### src/rtl/fir_line_buf_ctrl.sv
// Line-buffer sequencer for the 2D FIR: tracks pixel position from video timing and
// rotates three BRAM row banks (one written, two read as rows m-1 / m-2). Outputs are registered, one cycle after the input pixel.
module fir_line_buf_ctrl #(
    parameter int MAX_COLS = 1600,
    parameter int MAX_ROWS = 900,
    parameter int COL_W    = 11,
    parameter int ROW_W    = 10
) (
    input  logic             clk,
    input  logic             rst,
    input  logic             dv_i,
    input  logic             hs_i,
    input  logic             vs_i,
    output logic [2:0]       wr_en_o,
    output logic [COL_W-1:0] wr_addr_o,
    output logic [COL_W-1:0] rd_addr_o,
    output logic [1:0]       sel_m1_o,
    output logic [1:0]       sel_m2_o,
    output logic [COL_W-1:0] col_o,
    output logic [ROW_W-1:0] row_o,
    output logic             win_valid_o,
    output logic             line_end_o,
    output logic             ovf_err_o
);

    localparam logic [COL_W-1:0] COL_LIM  = COL_W'(MAX_COLS);
    localparam logic [ROW_W-1:0] ROW_LAST = ROW_W'(MAX_ROWS - 1);

    typedef enum logic [1:0] {S_IDLE, S_BLANK, S_ACTIVE} state_t;

    state_t           state;
    logic             vs_q, dv_q, hs_q;
    logic [COL_W-1:0] col;
    logic [ROW_W-1:0] row;
    logic [1:0]       wr_bank;

    logic vs_rise, dv_fall, hs_rise, pixel, line_end, col_full;

    assign vs_rise  = vs_i & ~vs_q;
    assign dv_fall  = dv_q & ~dv_i;
    assign hs_rise  = hs_i & ~hs_q;
    // Frame start wins over a coincident pixel, which is simply dropped.
    assign pixel    = (state != S_IDLE) && dv_i && !vs_rise;
    assign line_end = (state == S_ACTIVE) && (dv_fall || hs_rise) && !vs_rise;
    assign col_full = (col == COL_LIM);

    always_ff @(posedge clk or posedge rst) begin
        if (rst) begin
            state       <= S_IDLE;
            vs_q        <= 1'b0;
            dv_q        <= 1'b0;
            hs_q        <= 1'b0;
            col         <= '0;
            row         <= '0;
            wr_bank     <= 2'd0;
            wr_en_o     <= 3'b000;
            wr_addr_o   <= '0;
            rd_addr_o   <= '0;
            sel_m1_o    <= 2'd2;
            sel_m2_o    <= 2'd1;
            col_o       <= '0;
            row_o       <= '0;
            win_valid_o <= 1'b0;
            line_end_o  <= 1'b0;
            ovf_err_o   <= 1'b0;
        end else begin
            vs_q        <= vs_i;
            dv_q        <= dv_i;
            hs_q        <= hs_i;
            wr_en_o     <= 3'b000;
            win_valid_o <= 1'b0;
            line_end_o  <= 1'b0;

            if (vs_rise) begin
                state     <= S_BLANK;
                col       <= '0;
                row       <= '0;
                wr_bank   <= 2'd0;
                sel_m1_o  <= 2'd2;
                sel_m2_o  <= 2'd1;
                ovf_err_o <= 1'b0;
            end else begin
                if (pixel) begin
                    col_o <= col;
                    row_o <= row;
                    if (col_full) begin
                        ovf_err_o <= 1'b1;
                    end else begin
                        wr_en_o     <= 3'b001 << wr_bank;
                        wr_addr_o   <= col;
                        rd_addr_o   <= col;
                        win_valid_o <= (row >= ROW_W'(2));
                        col         <= col + COL_W'(1);
                    end
                end

                // A line end overrides the column increment of a same-cycle pixel.
                if (line_end) begin
                    line_end_o <= 1'b1;
                    col        <= '0;
                    if (row == ROW_LAST)
                        ovf_err_o <= 1'b1;
                    else
                        row <= row + ROW_W'(1);
                    if (hs_rise)
                        ovf_err_o <= 1'b1;
                    sel_m2_o <= sel_m1_o;
                    sel_m1_o <= wr_bank;
                    wr_bank  <= (wr_bank == 2'd2) ? 2'd0 : wr_bank + 2'd1;
                end

                case (state)
                    S_IDLE:   state <= S_IDLE;
                    S_BLANK:  if (dv_i) state <= S_ACTIVE;
                    S_ACTIVE: if (line_end) state <= S_BLANK;
                    default:  state <= S_IDLE;
                endcase
            end
        end
    end

endmodule

### config.mk
export PLATFORM = asap7
export DESIGN_NAME = fir_line_buf_ctrl
export DESIGN_NICKNAME = d
export VERILOG_FILES = /design/src/rtl/fir_line_buf_ctrl.sv
export SDC_FILE = /design/constraint.sdc
export NUM_CORES = 1
export LEC_CHECK = 0
export ABC_AREA = 1
export BUFFER_PORTS_ARGS = -buffer_cell BUFx2_ASAP7_75t_R
export CAP_MARGIN = 20
export CORE_MARGIN = 1
export CORE_UTILIZATION = 59
export CORNER = BC
export CTS_BUF_LIST = BUFx4_ASAP7_75t_R
export DETAILED_ROUTE_END_ITERATION = 8
export GPL_ROUTABILITY_DRIVEN = 1
export HOLD_SLACK_MARGIN = 6.0
export PLACE_DENSITY_LB_ADDON = 0.12
export REMOVE_ABC_BUFFERS = 1
export SLEW_MARGIN = 10
export SYNTH_ARGS = -nofsm -noshare
export SYNTH_HDL_FRONTEND = slang
export SYNTH_SLANG_ARGS = --single-unit
export TNS_END_PERCENT = 20
### constraint.sdc
# times in ps, capacitances in fF
create_clock -name clk -period 270 [get_ports clk]
set_clock_uncertainty 20 [all_clocks]
set_input_delay 54 -clock clk [delete_from_list [all_inputs] [get_ports clk]]
set_output_delay 54 -clock clk [all_outputs]
set_load 3 [all_outputs]
==> results of run 1 <==
## critical path, cell delays in order, from the launching register on
cell and delay [ps]:
DFFASRHQNx1 45, INVx1 20, NAND2x1 16, NOR3x1 16, AOI21x1 33, INVx1 48
AO21x1 29, NOR2x1 8
## report_power, final
part           switching, mW  total, mW  internal [mW]
Sequential            0.0447      0.400          0.355
Clock                  0.134      0.229         0.0951
Combinational          0.215      0.350          0.135
## sequential cells by signal (all words and copies together), names as in the netlist, 3 cells and up
signal and count:
col 11, col_o 11, rd_addr_o 11, row 10, row_o 10, wr_en_o 3
## per-layer routing
layer	GRT usage, %	up-vias	wire length, microns
M7	0	-	0
M6	0	0	0
M5	2.78	0	29
M4	3.33	41	76
M3	17.5	189	410
M2	18.6	1801	295
M1	-	1235	-
## worst max path at each step
| stage | from | endpoint | slack, ps | depth (start not counted) |
|---|---|---|---|---|
| 2_1_floorplan | vs_i | col[8]$_DFFE_PP0P_ | -65 | 6 |
| 4_1_cts | col[5]$_DFFE_PP0P_ | col[0]$_DFFE_PP0P_ | 21 | 6 |
| 3_5_place_dp | col[7]$_DFFE_PP0P_ | col[0]$_DFFE_PP0P_ | 23 | 6 |
| 5_1_grt | col[4]$_DFFE_PP0P_ | col[0]$_DFFE_PP0P_ | 9 | 6 |
| 3_3_place_gp | col[6]$_DFFE_PP0P_ | col[0]$_DFFE_PP0P_ | 27 | 7 |
| 6_report | col[6]$_DFFE_PP0P_ | col[0]$_DFFE_PP0P_ | 16 | 7 |
## cells in the final DEF (no fill, tap or decap)
master / synthesis / final
AOI22x1: 1 / 1
AOI21x1: 11 / 11
AND5x1: 1 / 1
INVx2: 4 / 9
DFFASRHQNx1: 70 / 70
TIEHIx1: 1 / 70
INVx1: 65 / 64
AND3x1: 12 / 12
NAND3x1: 5 / 5
NOR3x1: 6 / 6
BUFx2: 18 / 64
BUFx3: 2 / 4
BUFx6f: 0 / 2
OAI21x1: 9 / 9
AND2x2: 6 / 6
OR4x1: 1 / 1
NOR2x2: 5 / 5
BUFx4: 0 / 10
AO22x1: 3 / 3
INVx4: 0 / 1
OA21x2: 8 / 8
AND2x4: 1 / 1
AO21x1: 45 / 45
AOI211x1: 2 / 2
NAND2x2: 1 / 1
NAND2x1: 19 / 19
AO31x2: 1 / 1
XOR2x2: 2 / 2
NOR2x1: 37 / 37
AND4x1: 2 / 2
## area by class of cell
class | count | area share [%]
sequential | 70 | 44.6
multi-input combinational | 178 | 30.6
timing repair buffer | 70 | 8.92
inverter | 69 | 5.20
tie | 70 | 5.15
tap | 66 | 3.24
clock buffer | 10 | 1.72
clock inverter | 5 | 0.539
## kinds of logic (layout without fill, tap and decap cells)
| group | Yosys count | after routing | synth area share [%] |
|---|---|---|---|
| AO/OA/AOI/OAI | 80 | 80 | 16.6 |
| XOR/XNOR | 2 | 2 | 0.650 |
| buffers and inverters | 89 | 154 | 9.25 |
| flip-flops | 70 | 70 | 53.8 |
| other | 1 | 70 | 0.0886 |
| AND/OR/NAND/NOR | 96 | 96 | 19.6 |
## through the flow
stage	setup TNS, ps	hold WS [ps]	area [sq um]	utilization (%)	setup slack [ps]
after floorplan	-1050	17.4	50.9	-	-64.7
after global placement	0	18.7	57.6	71.3	26.8
after detailed placement	0	19.6	57.6	71.3	23.4
after CTS	0	9.10	59.5	73.6	20.6
after global routing	0	8.40	59.5	73.6	8.78
final	0	10.5	59.5	73.6	15.6
==> results.py, run 1 <==
metrics = {
    "outcome": {
        "outcome": "completed",
    },
    "routing": {
        "route.detailed.vias_per_inst": 6.07,
        "route.vias.total": 3266,
        "post-route-drc-count": 0,
        "firstDrtPassIters": 3,
        "post_route_antenna_net_violation_count": 0,
        "drt_iter0_markers": 88,
        "post_drt_wl_per_cell_microns": 1.51,
        "drt_wl_total_microns": 811,
    },
    "finish": {
        "nNetsFinal": 473,
        "post_layout_nonfiller_instances": 538,
        "ff_latch_area_sq_um": 26.5,
        "fillers": 430,
        "n_antenna_cell": 0,
        "layout-drive-gt1-share_pct": 24.2,
        "multiInputGateArea_sq_um": 18.2,
        "area_growth_pct": 20.5,
    },
    "grt": {
        "grt-ovfl-total": 0,
        "grt_pass1_vias": 3122,
        "wire_length_of_the_first_global_routing_pass_mm": 1.39,
        "grtUsageTotal_pct": 8.60,
        "grt_max_degree": 41,
    },
    "cts": {
        "cts.repair_timing.setup_buffer_count": 0,
        "cts_tree": "done",
        "cts_hold_repair.buffers": 7,
        "cts.sinks": 70,
        "worst_setup_hold_path_clk_slew_ps": 18,
        "max-clock-path-buffers": 2,
        "clk_root_buffer_cell": "BUFx4",
        "number_of_h_tree_levels": 3,
        "postCtsResizedCells": 0,
        "tritoncts.num_buffers": 9,
        "worst_skew_late_latency_ps": 46,
    },
    "synthesis": {
        "synth_cell_type_count": 27,
        "yosys_register_bits": 70,
        "yosysWarnings": 1,
        "synth_top_cells_by_count": "DFFASRHQNx1, INVx1, AO21x1",
        "synth_sequential_area_ratio_pct": 53.8,
        "synth-main-ff-cell": "DFFASRHQNx1",
        "netlist.top_cell.by_area": "DFFASRHQNx1",
        "avgSynthCellArea_sq_um": 0.146,
        "synth.top_cells.by_area": "DFFASRHQNx1, AO21x1, NOR2x1",
        "syn_area_sq_um": 49.4,
        "postSynth.asyncResetShare_pct": 100,
        "synth_cells": 338,
        "post-synth-top-area-fraction_pct": 53.8,
        "post-synth-top-count-cell": "DFFASRHQNx1",
    },
    "worst_setup_path": {
        "largest_fanout_on_the_critical_path": 13,
        "cp_data_arrival_time_ps": 266,
        "regToRegEndpoint": "col[0]$_DFFE_PP0P_",
        "data_required_critical_path_ps": 282,
        "crit-reg2reg-launch": "col[6]$_DFFE_PP0P_",
        "ff2ff_setup_slack_ps": 16,
        "crit_path_start_kind": "flip-flop",
        "critPathCaptureType": "flip-flop",
        "worst-r2r-cell-count": 7,
        "timing.setup.critical_path_class": "reg -> reg",
    },
    "timing": {
        "post-route-period-util_pct": 94.2,
        "slew_headroom_pct": 71.4,
        "timing.fmax_mhz": 3930,
        "report.final.setup_viol": 0,
        "slew_violations": 0,
        "timing_hold_violations_final": 0,
        "final_period_minus_worst_setup_slack_ps": 254,
        "rsz0062_at_grt": "false",
        "worst_pin_slew_ps": 91.4,
    },
    "floorplanning": {
        "die_x_microns": 11.1,
        "boundaryPins": 58,
        "cell_row_count": 33,
        "core_area_sq_um": 80.8,
        "floorplan.die.height_microns": 11.1,
        "start_util_pct": 61.1,
        "floorplan.die_area_sq_um": 124,
    },
    "power": {
        "post-layout-total-power_mw": 0.979,
        "peak_supply_drop_mv": 5.87,
        "powerDensity_nw_per_um2": 16500,
        "static-leakage-power_nw": 26.3,
    },
    "placement": {
        "hpwl_microns": 596,
        "numPortBuffers": 57,
        "finalWeightedCongestion": 0.557,
        "post-place-cells": 516,
    },
    "min_path": {
        "timing.hold.worst.start": "hs_i",
        "hold_depth": 3,
        "whs_endpoint": "hs_q$_DFF_PP0_",
        "hp-class": "in -> reg",
    },
    "job": {
        "cap_viol_max_count": 0,
    },
}
Note: power is estimated with default switching activity, not from simulation.
==> inputs of run 2 (changes only) <==
Settings changed: MAX_ROUTING_LAYER from default to M5.
==> run 2 against run 1 <==
Hold slack lost 1.4 ps. Via count shrank 1.8%. Total power grew 1.4%. Sequential power is essentially flat.
==> results.py, run 2 (same netlist as run 1, synthesis figures left out) <==
metrics = {
    "worst_setup_path": {
        "critPathCaptureType": "flip-flop",
        "data_required_critical_path_ps": 282,
        "largest_fanout_on_the_critical_path": 13,
        "crit_path_start_kind": "flip-flop",
        "cp_data_arrival_time_ps": 267,
        "timing.setup.critical_path_class": "reg -> reg",
    },
    "routing": {
        "drt_wl_total_microns": 807,
        "routedLengthm2_microns": 303,
        "post_route_antenna_net_violation_count": 0,
        "drt_iter0_markers": 125,
        "post-route-drc-count": 0,
        "route.detailed.vias_per_inst": 5.95,
        "m3_length_microns": 412,
        "firstDrtPassIters": 3,
        "post_drt_wl_per_cell_microns": 1.50,
        "route.vias.total": 3207,
        "m4RoutedLength_microns": 60,
    },
    "placement": {
        "hpwl_microns": 594,
        "numPortBuffers": 57,
        "placedInstanceArea_sq_um": 57.6,
        "finalWeightedCongestion": 0.578,
    },
    "floorplanning": {
        "floorplan.die.height_microns": 11.1,
        "cell_row_count": 33,
        "core_area_sq_um": 80.8,
        "start_util_pct": 61.1,
        "die_x_microns": 11.1,
        "boundaryPins": 58,
        "floorplan.die_area_sq_um": 124,
    },
    "timing": {
        "rsz0062_at_grt": "false",
        "final_period_minus_worst_setup_slack_ps": 255,
        "timing_hold_violations_final": 0,
        "post-route-period-util_pct": 94.5,
        "slew_headroom_pct": 71.5,
        "report.final.setup_viol": 0,
        "timing.fmax_mhz": 3920,
        "worst_pin_slew_ps": 91.2,
        "slew_violations": 0,
    },
    "cts": {
        "worst_setup_hold_path_clk_slew_ps": 18,
        "number_of_h_tree_levels": 3,
        "max-clock-path-buffers": 2,
        "cts_hold_repair.buffers": 7,
        "cts_tree": "done",
        "clk_root_buffer_cell": "BUFx4",
        "cts.repair_timing.setup_buffer_count": 0,
        "tritoncts.num_buffers": 9,
        "worst_skew_late_latency_ps": 47,
        "cts.sinks": 70,
        "postCtsResizedCells": 0,
    },
    "outcome": {
        "outcome": "completed",
    },
    "job": {
        "cap_viol_max_count": 0,
    },
    "finish": {
        "most_frequent_cells_in_the_layout": "DFFASRHQNx1, TIEHIx1, INVx1, BUFx2, AO21x1",
        "final_cell_area_sq_um": 59.6,
        "fillers": 438,
        "area_growth_pct": 20.8,
        "final_core_util_pct": 73.7,
        "nNetsFinal": 473,
        "layout-drive-gt1-share_pct": 24.3,
        "largest_regs": "col x11, col_o x11, rd_addr_o x11",
        "n_antenna_cell": 0,
    },
    "power": {
        "static-leakage-power_nw": 26.4,
        "powerDensity_nw_per_um2": 16700,
        "peak_supply_drop_mv": 6.54,
    },
    "grt": {
        "grt_pass1_vias": 3123,
        "grtUsageTotal_pct": 11.1,
        "grt_max_degree": 41,
        "wire_length_of_the_first_global_routing_pass_mm": 1.39,
        "grt-ovfl-total": 0,
    },
    "min_path": {
        "hp-class": "in -> reg",
    },
}
## run 2: cell count changes in the layout (fill, tap and decap cells not counted), sizes merged
cell,before,now
INV,74,75
## run 2: report_power, final
part,internal (mW),switching [mW],total [mW]
registers,0.355,0.0443,0.399
clock network,0.0996,0.143,0.243
logic,0.135,0.216,0.351
total,0.589,0.403,0.993
## run 2: worst max-delay path: stages, from the launching register on
cell and delay [ps]:
DFFASRHQNx1 46, INVx1 21, NAND2x1 16, NOR3x1 16
AOI21x1 33, INVx1 49, AO21x1 29, NOR2x1 7
## run 2: final timing paths
kind | cells after the start | to | from | slack, ps
max | 7 | col[0]$_DFFE_PP0P_ | col[6]$_DFFE_PP0P_ | 15
min | 3 | hs_q$_DFF_PP0_ | hs_i | 9
max reg2reg | 7 | col[0]$_DFFE_PP0P_ | col[6]$_DFFE_PP0P_ | 15
min reg2reg | 1 | sel_m2_o[0]$_DFFE_PP1P_ | sel_m2_o[0]$_DFFE_PP1P_ | 20
max in group asynchronous | 4 | row[6]$_DFFE_PP0P_ | rst | 155
min in group asynchronous | 3 | col[6]$_DFFE_PP0P_ | rst | 16
## run 2: routing by layer
layer	up-vias	track usage (%)	part of all wire [%]
M1	1236	-	-
M2	1780	18.9	38
M3	147	17.4	51
M4	44	2.32	7.4
M5	0	3.15	3.7
M6	0	-	0
M7	-	-	0
## run 2: area by class of cell
| type | count | area, sq um | share of cell area [%] |
|---|---|---|---|
| Clock buffer | 10 | 1.02 | 1.71 |
| Clock inverter | 6 | 0.452 | 0.758 |
| Inverter | 69 | 3.09 | 5.19 |
| Multi-Input combinational cell | 178 | 18.2 | 30.6 |
| Sequential cell | 70 | 26.5 | 44.5 |
| Tap cell | 66 | 1.92 | 3.23 |
| Tie cell | 70 | 3.06 | 5.14 |
| Timing Repair Buffer | 70 | 5.31 | 8.90 |
## run 2: per-stage QoR
stage                     setup slack [ps]  total power [mW]  hold slack [ps]  TNS, ps  instances
after CTS                             18.1             0.997             8.56        0        539
after floorplan                      -64.7             0.658             17.4    -1050        387
after global placement                26.7             0.753             18.7        0        516
final                                 14.9             0.993             9.14        0        539
after global routing                  7.04              1.03             7.44        0        539
after detailed placement              23.2             0.757             19.8        0        516
==> inputs of run 3 (changes only) <==
==> constraint.sdc (replaced) <==
# times in ps, capacitances in fF
create_clock -name clk -period 270 [get_ports clk]
set_clock_uncertainty 20 [all_clocks]
set_input_delay 13.5 -clock clk [delete_from_list [all_inputs] [get_ports clk]]
set_output_delay 13.5 -clock clk [all_outputs]
set_load 3 [all_outputs]
==> run 3 against run 2 <==
Hold slack better by 0.31 ps. Sequential power about the same. Critical path type unchanged. Cell count up 2.0%. Clock power down 8%. Flip-flop and latch count unchanged. Critical endpoint unchanged. Via count up 2.2%. Worst setup slack better by 3.0 ps.
==> results.py, run 3 (same netlist as run 1, synthesis figures left out) <==
metrics = {
    "power": {
        "power.sequential.fraction_pct": 40.8,
        "intPower_mw": 0.581,
        "combPwrFrac_pct": 36.2,
        "p_sw_mw": 0.397,
        "powerDensity_nw_per_um2": 16200,
        "post-layout-total-power_mw": 0.978,
        "peak_supply_drop_mv": 5.43,
        "power_switching_share_pct": 40.6,
        "static-leakage-power_nw": 26.7,
        "clockPowerShare_pct": 23.0,
    },
    "routing": {
        "drt_wl_total_microns": 835,
        "firstDrtPassIters": 3,
        "post-route-drc-count": 0,
        "drt_iter0_markers": 63,
        "route.detailed.vias_per_inst": 5.96,
        "post_route_antenna_net_violation_count": 0,
        "route.vias.total": 3276,
        "post_drt_wl_per_cell_microns": 1.52,
    },
    "finish": {
        "n_antenna_cell": 0,
        "post_layout_nonfiller_instances": 550,
        "final_common_cell": "BUFx2",
        "nNetsFinal": 485,
        "fillers": 426,
        "final_cell_area_sq_um": 60.3,
        "area_growth_pct": 22.1,
        "final_core_util_pct": 74.6,
        "layout-drive-gt1-share_pct": 26.0,
        "most_frequent_cells_in_the_layout": "BUFx2, DFFASRHQNx1, TIEHIx1, INVx1, AO21x1",
        "largest_regs": "col x11, col_o x11, rd_addr_o x11",
    },
    "grt": {
        "grt-busiest-layer": "M2",
        "grt-ovfl-total": 0,
        "grtUsageTotal_pct": 11.4,
        "use_m3_pct": 18.4,
        "wire_length_of_the_first_global_routing_pass_mm": 1.42,
        "grt_pass1_vias": 3165,
        "groute.layer.m2.usage_pct": 18.8,
        "grt_max_degree": 51,
        "grt_use_m4_pct": 2.25,
    },
    "placement": {
        "numPortBuffers": 57,
        "finalWeightedCongestion": 0.561,
        "hpwl_microns": 579,
        "post-place-cells": 514,
        "placedInstanceArea_sq_um": 57.4,
    },
    "timing": {
        "slew_violations": 0,
        "post-route-period-util_pct": 93.4,
        "final_period_minus_worst_setup_slack_ps": 252,
        "slew_headroom_pct": 74.3,
        "report.final.setup_viol": 0,
        "worst_pin_slew_ps": 82.3,
        "timing_hold_violations_final": 0,
        "rsz0062_at_grt": "false",
        "timing.fmax_mhz": 3970,
    },
    "cts": {
        "max-clock-path-buffers": 2,
        "cts_tree": "done",
        "worst_skew_late_latency_ps": 47,
        "worst_setup_hold_path_clk_slew_ps": 17,
        "cts.sinks": 70,
        "number_of_h_tree_levels": 3,
        "postCtsResizedCells": 0,
        "tritoncts.num_buffers": 9,
        "clk_root_buffer_cell": "BUFx4",
    },
    "worst_setup_path": {
        "cp_common_cell": "INVx1",
        "cp_data_arrival_time_ps": 264,
        "ff2ff_setup_slack_ps": 18,
        "critPathCaptureType": "flip-flop",
        "largest_fanout_on_the_critical_path": 13,
        "critical-path-max-stage-delay_ps": 48,
        "crit_path_start_kind": "flip-flop",
        "timing.setup.critical_path_class": "reg -> reg",
        "cp.buffers_inverters": 2,
        "data_required_critical_path_ps": 282,
        "timing.critical_path.cells": "INVx1 -> NAND2x1 -> NOR3x1 -> AOI21x1 -> INVx1 -> AO21x1 -> NOR2x1",
        "timing.critical_path.slowest_stage_cell": "INVx1",
        "timing.critical_path.max_delay_family": "buffers and inverters",
    },
    "floorplanning": {
        "floorplan.die.height_microns": 11.1,
        "boundaryPins": 58,
        "core_area_sq_um": 80.8,
        "floorplan.die_area_sq_um": 124,
        "cell_row_count": 33,
        "start_util_pct": 61.1,
        "die_x_microns": 11.1,
    },
    "min_path": {
        "hp-class": "in -> reg",
    },
    "job": {
        "cap_viol_max_count": 0,
    },
    "outcome": {
        "outcome": "completed",
    },
}
## run 3: path summary, 6_finish.rpt
check                                                to                     from  cells past startpoint
min in group asynchronous          row_o[1]$_DFFE_PP0P_                      rst                      7
worst min register to register  sel_m2_o[0]$_DFFE_PP1P_  sel_m2_o[0]$_DFFE_PP1P_                      1
worst max-delay path                 col[0]$_DFFE_PP0P_       col[6]$_DFFE_PP0P_                      7
max in group asynchronous       sel_m2_o[0]$_DFFE_PP1P_                      rst                      7
worst max register to register       col[0]$_DFFE_PP0P_       col[6]$_DFFE_PP0P_                      7
worst min-delay path                     vs_q$_DFF_PP0_                     vs_i                      6
## run 3: cell type report
class / count / area (sq um) / area share (%)
sequential: 70 / 26.5 / 44.0
clock buffer: 9 / 0.919 / 1.52
clock inverter: 6 / 0.379 / 0.629
multi-input combinational: 178 / 18.2 / 30.2
inverter: 69 / 3.09 / 5.13
tap: 66 / 1.92 / 3.19
tie: 70 / 3.06 / 5.08
timing repair buffer: 82 / 6.15 / 10.2
## run 3: tightest hold or removal path: stages
cell	delay (ps)
BUFx2	10
BUFx2	12
BUFx2	12
BUFx2	12
BUFx2	12
BUFx2	14
## run 3: power by group through the flow
stage	clock network (mW)	registers [mW]	logic [mW]
floorplan	0	0.403	0.255
global placement	0	0.406	0.346
detailed placement	0	0.408	0.348
CTS	0.225	0.400	0.356
global route	0.237	0.403	0.372
finish	0.224	0.399	0.354
## run 3: per-stage QoR
step,setup slack [ps],hold WS [ps],setup TNS [ps]
2_1_floorplan,-57.6,-16.5,-874
3_3_place_gp,27.4,-4.75,0
3_5_place_dp,23.2,-4.45,0
4_1_cts,18.5,7.39,0
5_1_grt,8.83,8.95,0
6_report,17.9,9.46,0
## run 3: metal layers
layer	up-vias	share of wire, %	wire (microns)
M7	-	0	0
M6	0	0	0
M5	0	4.2	35
M4	43	8.5	71
M3	193	51	426
M2	1781	36	302
M1	1259	-	-
## run 3: what timing repair did
action,4_1_cts,5_1_grt
setup buffers,0,0
hold endpoints to repair,101,0
hold buffers,21,0
setup endpoints to repair,0,0
